===== config.mk =====
export PLATFORM = asap7
export DESIGN_NAME = rgb_fade_scaler
export DESIGN_NICKNAME = d
export VERILOG_FILES = /design/src/rtl/rgb_fade_scaler.sv
export SDC_FILE = /design/constraint.sdc
export NUM_CORES = 1
export LEC_CHECK = 0
export ABC_AREA = 1
export BUFFER_PORTS_ARGS = -buffer_cell BUFx3_ASAP7_75t_R
export CORE_MARGIN = 1
export CORE_UTILIZATION = 24
export CORNER = BC
export CTS_CLUSTER_DIAMETER = 10
export DETAILED_ROUTE_END_ITERATION = 8
export GPL_TIMING_DRIVEN = 0
export MAX_ROUTING_LAYER = M5
export PLACE_DENSITY = 0.43
export SETUP_SLACK_MARGIN = 50.0
export SYNTH_ARGS = -nofsm -noshare
export SYNTH_HDL_FRONTEND = slang
export SYNTH_SLANG_ARGS = --single-unit

===== constraint.sdc =====
# times in ps, capacitances in fF
create_clock -name clk -period 445 [get_ports clk]
set_input_delay 44.5 -clock clk [delete_from_list [all_inputs] [get_ports clk]]
set_output_delay 44.5 -clock clk [all_outputs]
set_load 2 [all_outputs]

===== src/rtl/rgb_fade_scaler.sv =====
// RGB brightness scaler: 2-stage pixel pipeline multiplying each channel by a
// per-pixel level snapshot, plus a fade engine that ramps the level toward a target.
module rgb_fade_scaler #(
   parameter int CW          = 8,
   parameter int LW          = 8,
   parameter int STEP_CYCLES = 4,
   parameter int STEP_SIZE   = 16,
   parameter int RESET_LEVEL = 2**LW
) (
   input  logic          clk,
   input  logic          rst,
   input  logic          in_valid,
   input  logic [CW-1:0] r_in,
   input  logic [CW-1:0] g_in,
   input  logic [CW-1:0] b_in,
   output logic          out_valid,
   output logic [CW-1:0] r_out,
   output logic [CW-1:0] g_out,
   output logic [CW-1:0] b_out,
   input  logic          level_load,
   input  logic [LW:0]   level_value,
   input  logic          fade_start,
   input  logic [LW:0]   fade_target,
   output logic [LW:0]   level,
   output logic          busy,
   output logic          fade_done
);

   localparam logic [LW:0]   UNITY      = (LW+1)'(2**LW);
   localparam logic [LW:0]   RST_LVL    = (RESET_LEVEL > 2**LW) ? UNITY : (LW+1)'(RESET_LEVEL);
   localparam logic [LW+1:0] STEP_L     = (STEP_SIZE > 2**LW) ? (LW+2)'(2**LW) : (LW+2)'(STEP_SIZE);
   localparam int            CNT_W      = (STEP_CYCLES > 1) ? $clog2(STEP_CYCLES) : 1;
   localparam logic [CNT_W-1:0] CNT_RELOAD = CNT_W'(STEP_CYCLES - 1);

   typedef enum logic {IDLE, FADING} state_t;

   state_t           state, state_nxt;
   logic [CNT_W-1:0] cnt, cnt_nxt;
   logic [LW:0]      target, target_nxt;
   logic [LW:0]      level_nxt;
   logic             done_nxt;

   logic             vld_p1;
   logic [CW-1:0]    r_p1, g_p1, b_p1;
   logic [LW:0]      lvl_p1;

   function automatic logic [LW:0] clamp_lvl(input logic [LW:0] v);
      return (v > UNITY) ? UNITY : v;
   endfunction

   // Distances are compared in LW+2 bits so a full-range step cannot wrap.
   function automatic logic [LW:0] step_toward(input logic [LW:0] cur, input logic [LW:0] tgt);
      logic [LW+1:0] c, t;
      c = {1'b0, cur};
      t = {1'b0, tgt};
      if (t > c)
         return ((t - c) <= STEP_L) ? tgt : cur + STEP_L[LW:0];
      else
         return ((c - t) <= STEP_L) ? tgt : cur - STEP_L[LW:0];
   endfunction

   function automatic logic [CW-1:0] scale(input logic [CW-1:0] ch, input logic [LW:0] lvl);
      logic [CW+LW:0] prod;
      prod = {{(LW+1){1'b0}}, ch} * {{CW{1'b0}}, lvl};
      return prod[CW+LW] ? {CW{1'b1}} : prod[CW+LW-1:LW];
   endfunction

   assign busy = (state == FADING);

   always_comb begin
      state_nxt  = state;
      cnt_nxt    = cnt;
      target_nxt = target;
      level_nxt  = level;
      done_nxt   = 1'b0;
      if (level_load) begin
         level_nxt = clamp_lvl(level_value);
         state_nxt = IDLE;
         cnt_nxt   = '0;
      end else if (fade_start) begin
         if (clamp_lvl(fade_target) == level) begin
            state_nxt = IDLE;
            cnt_nxt   = '0;
            done_nxt  = 1'b1;
         end else begin
            target_nxt = clamp_lvl(fade_target);
            state_nxt  = FADING;
            cnt_nxt    = CNT_RELOAD;
         end
      end else if (state == FADING) begin
         if (cnt == '0) begin
            level_nxt = step_toward(level, target);
            cnt_nxt   = CNT_RELOAD;
            if (level_nxt == target) begin
               state_nxt = IDLE;
               cnt_nxt   = '0;
               done_nxt  = 1'b1;
            end
         end else begin
            cnt_nxt = cnt - 1'b1;
         end
      end
   end

   always_ff @(posedge clk) begin
      if (rst) begin
         state     <= IDLE;
         cnt       <= '0;
         target    <= RST_LVL;
         level     <= RST_LVL;
         fade_done <= 1'b0;
      end else begin
         state     <= state_nxt;
         cnt       <= cnt_nxt;
         target    <= target_nxt;
         level     <= level_nxt;
         fade_done <= done_nxt;
      end
   end

   // Stage 1: capture pixel with the level in force on its input cycle
   always_ff @(posedge clk) begin
      if (rst) vld_p1 <= 1'b0;
      else     vld_p1 <= in_valid;
      if (in_valid) begin
         r_p1   <= r_in;
         g_p1   <= g_in;
         b_p1   <= b_in;
         lvl_p1 <= level;
      end
   end

   // Stage 2: scale each channel; outputs hold while no pixel is present
   always_ff @(posedge clk) begin
      if (rst) begin
         out_valid <= 1'b0;
         r_out     <= '0;
         g_out     <= '0;
         b_out     <= '0;
      end else begin
         out_valid <= vld_p1;
         if (vld_p1) begin
            r_out <= scale(r_p1, lvl_p1);
            g_out <= scale(g_p1, lvl_p1);
            b_out <= scale(b_p1, lvl_p1);
         end
      end
   end

endmodule


==> results of run 1 <==
## how the worst max path moves through the flow
stage               cells after the start  slack (ps)  endpoint       from
global route                           21         -12  b_out[0]  lvl_p1[2]
detailed placement                     18         -45  g_out[0]  lvl_p1[8]
finish                                 19          11  g_out[2]    g_p1[6]
CTS                                    21           7  b_out[5]  lvl_p1[2]
floorplan                              19          -2  g_out[0]  lvl_p1[1]
global placement                       18         -45  g_out[0]  lvl_p1[8]
## repair_timing
item / in CTS / in global routing
gates resized for setup: 52 / 6
pin swaps: 89 / 53
setup buffers: 64 / 10
endpoints found under the setup margin: 24 / 28
cloned: 1 / 0
## per-stage QoR
stage / hold slack [ps] / worst slack (ps) / area, um^2 / total power, uW
after global routing: 5.25 / -11.5 / 203 / 2130
after detailed placement: 41.2 / -44.7 / 191 / 1680
after floorplan: 38.9 / -2.45 / 177 / 1540
after global placement: 40.6 / -44.9 / 191 / 1680
after CTS: 3.90 / 6.78 / 202 / 2040
final: 9.14 / 10.8 / 203 / 2030
## power groups by stage
stage / Combinational, uW / Clock [uW] / Sequential, uW
6_report: 1470 / 243 / 324
3_3_place_gp: 1350 / 0 / 333
2_1_floorplan: 1210 / 0 / 331
4_1_cts: 1470 / 250 / 324
3_5_place_dp: 1350 / 0 / 333
5_1_grt: 1540 / 259 / 325
## registers in the layout, summed over array words and instances (netlist names), 2 cells and up
signal and flops:
g_out 8, b_p1 8, level 9, target 9, cnt 2, lvl_p1 9
r_p1 8, b_out 8, r_out 8, g_p1 8
## layout make-up
| cell class | instances | area, um^2 | share of cell area, % |
|---|---|---|---|
| timing repair buffer | 155 | 14.0 | 6.92 |
| clock buffer | 14 | 2.27 | 1.12 |
| multi-input combinational | 1131 | 131 | 64.8 |
| tap | 248 | 7.23 | 3.56 |
| clock inverter | 1 | 0.0729 | 0.0359 |
| sequential | 81 | 23.7 | 11.7 |
| buffer | 80 | 9.70 | 4.78 |
| inverter | 323 | 14.4 | 7.12 |
## placed cells by master, fill, tap and decap left out, types with 5 or more instances in the layout
cell type and n:
OA21x2_ASAP7_75t_R 56, BUFx8_ASAP7_75t_R 9, NAND2x1_ASAP7_75t_R 99, BUFx4f_ASAP7_75t_R 7
OAI21x1_ASAP7_75t_R 56, FAx1_ASAP7_75t_R 105, BUFx2_ASAP7_75t_R 37, BUFx6f_ASAP7_75t_R 23
NOR2x1_ASAP7_75t_R 304, XNOR2x2_ASAP7_75t_R 20, INVx2_ASAP7_75t_R 9, NAND2x2_ASAP7_75t_R 9
AND2x2_ASAP7_75t_R 78, BUFx12f_ASAP7_75t_R 13, NAND3x1_ASAP7_75t_R 7, OR2x2_ASAP7_75t_R 10
DFFHQNx1_ASAP7_75t_R 78, AOI21x1_ASAP7_75t_R 72, AO32x1_ASAP7_75t_R 7, INVx1_ASAP7_75t_R 310
MAJx2_ASAP7_75t_R 13, NOR2x2_ASAP7_75t_R 23, OA211x2_ASAP7_75t_R 6, BUFx3_ASAP7_75t_R 158
AO21x1_ASAP7_75t_R 88, AND3x1_ASAP7_75t_R 22, NOR3x1_ASAP7_75t_R 5, XOR2x2_ASAP7_75t_R 123
## kinds of logic after synthesis
logic type	count (synthesis)
compound gates	300
xor+xnor	144
fa+ha+maj	118
buf+inv	403
flops	81
simple gates	569
## critical path, delay by kind of cell, from the launching register on
| kind | cells | cell delay [ps] |
|---|---|---|
| adder cells (fa/ha/maj) | 3 | 104 |
| XOR/XNOR | 3 | 86 |
| buffers and inverters | 5 | 82 |
| AO/OA/AOI/OAI | 6 | 71 |
| flip-flops | 1 | 41 |
| AND/OR/NAND/NOR | 2 | 33 |
## per-layer routing
| metal | routed length [um] | share of wire (%) | global-route usage (%) |
|---|---|---|---|
| M2 | 1790 | 43 | 14.8 |
| M3 | 2100 | 50 | 13.0 |
| M4 | 174 | 4.2 | 1.26 |
| M5 | 96 | 2.3 | 1.29 |
| M6 | 0 | 0 | - |
| M7 | 0 | 0 | - |
==> metrics, run 1 <==
run status=finished, final reports clean; number of violations reported at the end of detailed-routing iteration 0=127; prevailing post-synth register cell=DFFHQNx1_ASAP7_75t_R; Compound-Gate Fraction of Synth Area=18.4%; maximum fanout encountered on the critical timing path=10; mean cell area of the mapped netlist=0.108 um^2; via count of the first global-routing pass=12,100; worst-case reg-to-reg path depth=19; clock tree from TritonCTS=built; final cell count without fillers=2,033; Slew headroom=75.1%; overall die height=29.0 um; Switching Share=43.8%; combinational share of power=72.1%; Yosys Warn Count=1; sequential cell area fraction in the yosys report=13.5%; top cells by area in the synthesized netlist=NOR2x1_ASAP7_75t_R, DFFHQNx1_ASAP7_75t_R, FAx1_ASAP7_75t_R, XOR2x2_ASAP7_75t_R, INVx1_ASAP7_75t_R; Cell Pwr Density=10,000 nW/um^2; r2r startpoint=g_p1[6]; leakage power=0.144 uW; number of antenna cells inserted=0; Synthesized Nets=1,767; number of placed instances, taps included=1,943; combined global-route utilization of all metal layers=8.15%; post-DR wirelength/cell=2.05 um; Via-to-Cell Ratio=6.05; worst setup slack for register-to-register paths=11 ps; synthesized area=175 um^2; Hold Buf Count CTS=0; total CTS buffers=9; parity-gate share of the synthesized area counting xor and xnor cells=13.2%; critical-path cell list=BUFx2 > NOR2x1 > XOR2x2 > XOR2x2 > FAx1 > INVx1 > FAx1 > INVx1 > FAx1 > XOR2x2 > AND3x1 > AOI21x1 > INVx1 > AO21x2 > OAI21x1 > OAI21x1 > AOI21x1 > BUFx6f > AOI21x1; RSZ-0062 raised after global routing=true; WP data arrival=471 ps; die footprint=840 um^2; Root Buffer=BUFx8_ASAP7_75t_R; main combinational cell family by area after synthesis=simple AND/OR/NAND/NOR gates; weighted congestion reported at the end of routability-driven placement=0.603; cells after synthesis=1,615; pin count of the biggest net entering global routing=13; total number of vias=12,300; kind of launch point of the worst setup path=register; dominant cell type by area after synthesis=NOR2x1_ASAP7_75t_R; Hold Path End=b_p1[3]; starting density of the core=24.3%; count of final hold-check violations=0; largest incremental delay on the critical path=46 ps; FILL cells=3,499; Clock H-tree levels=3; Setup violations, final=0; final global-route overflow total=0; Max-cap violations=0; post-synthesis share of cell area spent on and, or, nand and nor gates=29.7%; Layout Area Growth over Synthesis=16.2%; share of the synthesized area in the top cell type=16.2%; number of nets in the finished design=1,933; power dissipated by switching net loads=890 uW; Fin Setup TNS=0 ps; Sink Count=81; final core area utilization=28.2%; Tightest Pin Transition=79.8 ps; maximum operating frequency=2300 MHz; standard cell core area=720 um^2; Min Clock Period, post-route=434 ps; crit path max-delay cell type=FAx1_ASAP7_75t_R; number of buffers inserted by port buffering=80; type of element capturing the critical path=register; share of synthesized flip-flops with an asynchronous set or reset=0%; number of cells traversed by the worst hold path=2; launch instance of the worst min-delay path=b_in[3]; Row Count=99; number of max-slew violations in the final report=0; required arrival time at the worst endpoint=482 ps; class of the most critical setup path=register to register; synthesized-area fraction occupied by adder cells=13.2%; clock buffer depth=2; most common library cells after synthesis=NOR2x1_ASAP7_75t_R, INVx1_ASAP7_75t_R, XOR2x2_ASAP7_75t_R, FAx1_ASAP7_75t_R, NAND2x1_ASAP7_75t_R; FF+latch count, synth=81; Clk pwr share=12.0%; drt first pass iters=4; Flop pwr share=16.0%; Top Ports=83; Min-Delay Path Class=primary input to register; DIE WIDTH=29.0 um; most used standard cell by instance count after synthesis=NOR2x1_ASAP7_75t_R; DR DRC count=0; Crit Reg-Reg Endpoint=g_out[2]; Layout Skew=3.03 ps; wire length reported by the detailed router=4.16 mm; clock transition time at the flip-flop clock pins of the worst setup and hold paths=15 ps; worst skew pair latency=46 ps; Yosys cell types=42; IR Drop Worst-Case VDD=2.83 mV; number of nets with antenna violations after routing=0; half-perimeter wire length of the detailed placement result=3.40 mm; final period utilization=97.6%; proportion of layout cells with a drive suffix above 1=34.3%; wire length of the first global-routing pass=6.55 mm; internal portion of total power=1140 uW
Note: power is estimated with default switching activity, not from simulation.
==> inputs of run 2 (changes only) <==
CORE_ASPECT_RATIO = 2   (was unset)
==> metrics, run 2 (synthesized netlist as in run 1, its figures left out) <==
Setup violations, final=0 (unchanged); clock tree from TritonCTS=built; worst skew pair latency=48 ps (+2 ps); leakage power=0.146 uW (+1.1%); clock transition time at the flip-flop clock pins of the worst setup and hold paths=18 ps (+2 ps); WP data arrival=476 ps (+5 ps); Hold Buf Count CTS=0 (unchanged); Via-to-Cell Ratio=5.81 (-3.9%); number of nets in the finished design=1,949 (+0.83%); count of final hold-check violations=0 (unchanged); die footprint=846 um^2 (+0.77%); post-DR wirelength/cell=1.87 um (-8.6%); Layout Area Growth over Synthesis=17.6%; RSZ-0062 raised after global routing=true; half-perimeter wire length of the detailed placement result=3.21 mm (-5.6%); number of antenna cells inserted=0 (unchanged); number of buffers inserted by port buffering=80 (unchanged); worst-case reg-to-reg path depth=20 (+1); IR Drop Worst-Case VDD=3.23 mV (+14%); type of element capturing the critical path=register; top library cells by usage in the layout, fill and taps aside=INVx1_ASAP7_75t_R, NOR2x1_ASAP7_75t_R, BUFx3_ASAP7_75t_R, XOR2x2_ASAP7_75t_R, FAx1_ASAP7_75t_R; Cell Pwr Density=10,200 nW/um^2 (+1.5%); Crit Reg-Reg Endpoint=g_out[2]; Sink Count=81 (unchanged); Row Count=141 (+42%); pin count of the biggest net entering global routing=16 (+3); Root Buffer=BUFx8_ASAP7_75t_R; proportion of layout cells with a drive suffix above 1=34.7% (+0.40 points); Min Clock Period, post-route=440 ps (+5.76 ps); drt first pass iters=4 (unchanged); required arrival time at the worst endpoint=481 ps (about the same); Tightest Pin Transition=74.6 ps (-5.15 ps); via count of the first global-routing pass=12,100 (+0.049%); Top Ports=83 (unchanged); number of placed instances, taps included=1,977 (+1.7%); worst setup slack for register-to-register paths=5 ps (-6 ps); final period utilization=98.9% (+1.3 points); Max-cap violations=0 (unchanged); final cell count without fillers=2,084 (+2.5%); total power draw=2090 uW (+2.7%); number of cells traversed by the worst hold path=2 (unchanged); DR DRC count=0 (unchanged); run status=finished, final reports clean; total CTS buffers=9 (unchanged); Clock H-tree levels=3 (unchanged); Hold Path End=b_p1[7]; launch instance of the worst min-delay path=b_in[7]; final global-route overflow total=0 (unchanged); r2r startpoint=lvl_p1[1]; final core area utilization=28.4% (+0.21 points); number of nets with antenna violations after routing=0 (unchanged); combined global-route utilization of all metal layers=7.62% (-0.53 points); Min-Delay Path Class=primary input to register; Layout Skew=5.78 ps (+2.75 ps); Fin Hold WS=7.20 ps (-1.94 ps); largest registers=level x9, lvl_p1 x9, target x9; FILL cells=3,594 (+2.7%); largest incremental delay on the critical path=47 ps (about the same); maximum operating frequency=2270 MHz (-1.3%); starting density of the core=24.1% (-0.11 points); critical-path cell list=BUFx6f > BUFx12f > NOR2x2 > XOR2x2 > XOR2x2 > FAx1 > INVx1 > FAx1 > INVx1 > FAx1 > XOR2x2 > AND3x1 > AOI21x1 > INVx1 > AO21x2 > OAI21x1 > OAI21x1 > AOI21x1 > BUFx6f > AOI21x1; crit path max-delay cell type=FAx1_ASAP7_75t_R; Slew headroom=76.7% (+1.6 points); standard cell core area=724 um^2 (+0.47%); weighted congestion reported at the end of routability-driven placement=0.593 (-1.6%); number of max-slew violations in the final report=0 (unchanged); maximum fanout encountered on the critical timing path=8 (-2); kind of launch point of the worst setup path=register; commonest non-fill, non-tap cell in the layout=INVx1_ASAP7_75t_R; wire length reported by the detailed router=3.90 mm (-6.3%); wire length of the first global-routing pass=6.24 mm (-4.7%); DIE WIDTH=21.1 um (-27%); clock buffer depth=2 (unchanged); total number of vias=12,100 (-1.5%); number of violations reported at the end of detailed-routing iteration 0=141 (+11%); overall die height=40.2 um (+39%); class of the most critical setup path=register to register
## run 2: worst max-delay path: cells and delay by family (launching register included)
| family | cells | cell delay (ps) |
|---|---|---|
| AOI/OAI and AO/OA | 6 | 74 |
| and+or+nand+nor | 2 | 27 |
| DFF | 1 | 46 |
| buffers and inverters | 6 | 83 |
| xor gates and xnor gates | 3 | 85 |
| adders and majority gates | 3 | 107 |
## run 2: final cells by class
class                      count  area, um^2  area share, %
timing repair buffer         171        15.3           7.46
sequential                    81        23.7           11.5
buffer                        80        9.59           4.67
clock inverter                 3       0.321          0.156
multi-input combinational   1131         131           63.9
clock buffer                  13        2.64           1.28
tap                          282        8.22           4.00
inverter                     323        14.4           7.04
## run 2: per-stage QoR
step | area [um^2] | setup WS [ps] | TNS [ps]
finish | 205 | 5.06 | 0
global route | 205 | -16.8 | -308
CTS | 204 | 5.48 | 0
detailed placement | 192 | -48.8 | -909
global placement | 192 | -51.2 | -944
floorplan | 177 | -2.45 | -19.6
## run 2: worst max-delay path by stage
| stage | start | end | slack, ps | cells after the start |
|---|---|---|---|---|
| floorplan | lvl_p1[1] | g_out[0] | -2 | 19 |
| global placement | lvl_p1[6] | g_out[1] | -51 | 19 |
| detailed placement | lvl_p1[6] | g_out[1] | -49 | 19 |
| CTS | lvl_p1[1] | g_out[1] | 5 | 20 |
| global route | lvl_p1[2] | b_out[1] | -17 | 22 |
| finish | lvl_p1[1] | g_out[2] | 5 | 20 |
## run 2: power breakdown
part	internal (uW)	switching [uW]	leakage (uW)
sequential	311	12.9	0.0131
combinational	715	762	0.130
clock	165	121	0.00267
## run 2: layer usage
| layer | vias to the layer above | wire length (um) | GRT usage (%) |
|---|---|---|---|
| M7 | - | 0 | - |
| M6 | 0 | 0 | - |
| M5 | 0 | 34 | 0.846 |
| M4 | 27 | 160 | 1.13 |
| M3 | 276 | 1860 | 11.5 |
| M2 | 6816 | 1840 | 15.0 |
| M1 | 4996 | - | - |
## run 2: repair_timing
| action | in CTS | in global routing |
|---|---|---|
| setup buffers | 75 | 15 |
| setup endpoints to repair | 24 | 28 |
| resized for setup | 39 | 12 |
| gates cloned | 1 | 0 |
| pin swaps | 73 | 53 |
==> inputs of run 3 (changes only) <==
CORE_MARGIN = 1.5   (was 1)
==> metrics, run 3 (synthesized netlist as in run 1, its figures left out) <==
type of element capturing the critical path=register; Slew headroom=76.8% (+0.15 points); clock transition time at the flip-flop clock pins of the worst setup and hold paths=15 ps (-3 ps); Tightest Pin Transition=74.1 ps (-0.481 ps); leakage power=0.147 uW (+0.70%); worst skew pair latency=47 ps (about the same); Cell Pwr Density=10,200 nW/um^2 (+0.34%); Setup WS pre-CTS=-58.1 ps (-9.31 ps); Layout Area Growth over Synthesis=18.0%; half-perimeter wire length of the detailed placement result=3.77 mm (+18%); maximum fanout encountered on the critical timing path=8 (unchanged); commonest non-fill, non-tap cell in the layout=INVx1_ASAP7_75t_R; wire length of the first global-routing pass=6.73 mm (+7.9%); crit-path most repeated cell=FAx1_ASAP7_75t_R; worst setup margin=6.92 ps (+1.86 ps); via count of the first global-routing pass=12,600 (+3.5%); Root Buffer=BUFx8_ASAP7_75t_R; run status=finished, final reports clean; proportion of layout cells with a drive suffix above 1=35.3% (+0.64 points); Clock H-tree levels=3 (unchanged); combined global-route utilization of all metal layers=7.94% (+0.32 points); Hold Path End=b_p1[1]; number of violations reported at the end of detailed-routing iteration 0=130 (-7.8%); class of the most critical setup path=register to register; die footprint=908 um^2 (+7.4%); Max-cap violations=0 (unchanged); critical-path cell list=BUFx6f > BUFx12f > NOR2x1 > XOR2x2 > AO32x1 > FAx1 > INVx1 > FAx1 > INVx1 > FAx1 > AND2x2 > NOR2x1 > AND2x2 > NAND2x1 > AOI21x1 > OAI21x1 > OAI21x1 > OA21x2; maximum operating frequency=2280 MHz (+0.42%); final global-route overflow total=0 (unchanged); IR Drop Worst-Case VDD=2.35 mV (-27%); top library cells by usage in the layout, fill and taps aside=INVx1_ASAP7_75t_R, NOR2x1_ASAP7_75t_R, BUFx3_ASAP7_75t_R, XOR2x2_ASAP7_75t_R, FAx1_ASAP7_75t_R; WP data arrival=477 ps (about the same); overall die height=41.2 um (+2.5%); number of cells traversed by the worst hold path=2 (unchanged); wire length reported by the detailed router=4.45 mm (+14%); kind of launch point of the worst setup path=register; Fin Hold WS=7.27 ps (+0.0665 ps); number of antenna cells inserted=0 (unchanged); count of final hold-check violations=0 (unchanged); starting density of the core=24.2% (+0.10 points); Layout Skew=4.15 ps (-1.63 ps); number of nets with antenna violations after routing=0 (unchanged); RSZ-0062 raised after global routing=true; top cell family by delay on the critical path=adder cells; FILL cells=3,541 (-1.5%); Top Ports=83 (unchanged); DR DRC count=0 (unchanged); Min-Delay Path Class=primary input to register; largest registers=level x9, lvl_p1 x9, target x9; number of nets in the finished design=1,953 (+0.21%); DIE WIDTH=22.1 um (+4.7%); number of buffers inserted by port buffering=80 (unchanged); Min Clock Period, post-route=438 ps (-1.86 ps); Via-to-Cell Ratio=5.88 (+1.1%); number of max-slew violations in the final report=0 (unchanged); required arrival time at the worst endpoint=484 ps (+3 ps); Setup violations, final=0 (unchanged); Row Count=140 (-0.71%); post-DR wirelength/cell=2.13 um (+14%); drt first pass iters=4 (unchanged); total CTS buffers=9 (unchanged); Sink Count=81 (unchanged); weighted congestion reported at the end of routability-driven placement=0.626 (+5.5%); total number of vias=12,300 (+1.2%); startpoint of the worst setup timing path=lvl_p1[1]; pin count of the biggest net entering global routing=15 (-1); Hold Buf Count CTS=0 (unchanged); clock buffer depth=2 (unchanged); largest incremental delay on the critical path=52 ps (+5 ps); standard cell core area=721 um^2 (-0.43%); r2r startpoint=lvl_p1[1]; Crit Reg-Reg Endpoint=r_out[1]; worst setup slack for register-to-register paths=7 ps (+2 ps); crit path max-delay cell type=FAx1_ASAP7_75t_R; final period utilization=98.4% (-0.42 points); worst-case reg-to-reg path depth=18 (-10%); launch instance of the worst min-delay path=b_in[1]; clock tree from TritonCTS=built; Bufs and invs on worst path=4 (-2)
run 3: cell count changes in the layout (fill, tap and decap cells not counted), moves of 2 or more:
cell,previous run,this run
BUFx6f_ASAP7_75t_R,25,29
NOR2x2_ASAP7_75t_R,18,25
INVx5_ASAP7_75t_R,3,1
NOR2x1_ASAP7_75t_R,309,302
INVx3_ASAP7_75t_R,0,3
run 3: how the worst max path moves through the flow:
stage / end / depth (start not counted) / slack [ps]
finish: r_out[1] / 18 / 7
global route: g_out[2] / 22 / -14
CTS: g_out[1] / 20 / 2
detailed placement: g_out[0] / 18 / -58
global placement: g_out[0] / 18 / -58
floorplan: g_out[0] / 19 / -2
run 3: per-stage QoR:
step / utilization (%) / TNS (ps) / cells / area (um^2) / power [uW]
after detailed placement: 26.6 / -1070 / 1975 / 192 / 1700
after floorplan: - / -19.6 / 1615 / 177 / 1540
after global routing: 28.6 / -219 / 2086 / 206 / 2190
after global placement: 26.6 / -1071 / 1975 / 192 / 1690
after CTS: 28.2 / 0 / 2058 / 203 / 2100
final: 28.6 / 0 / 2086 / 206 / 2100
run 3: per-layer routing:
metal  GRT usage (%)  part of all wire (%)  wire length, um
M2              10.1                    31             1380
M3              16.1                    64             2820
M4             0.985                   3.1              140
M5              1.59                   2.2               98
M6                 -                     0                0
M7                 -                     0                0
run 3: power breakdown:
part | internal, uW | switching [uW] | total [uW]
combinational | 720 | 785 | 1510
sequential | 311 | 12.6 | 324
clock | 146 | 128 | 273
run 3: timing repair:
item | 4_1_cts | 5_1_grt
pin swaps | 96 | 47
endpoints found under the setup margin | 28 | 28
gates cloned | 2 | 0
endpoints found under the hold margin | 0 | 0
resized for setup | 55 | 9
setup buffers | 65 | 28
run 3: cell type report:
cell class / count / area (um^2) / area share (%)
sequential: 81 / 23.7 / 11.5
inverter: 323 / 14.5 / 7.03
buffer: 80 / 9.46 / 4.59
timing repair buffer: 175 / 15.9 / 7.73
clock inverter: 4 / 0.379 / 0.184
multi-input combinational: 1131 / 132 / 63.9
clock buffer: 12 / 2.32 / 1.12
tap: 280 / 8.16 / 3.96
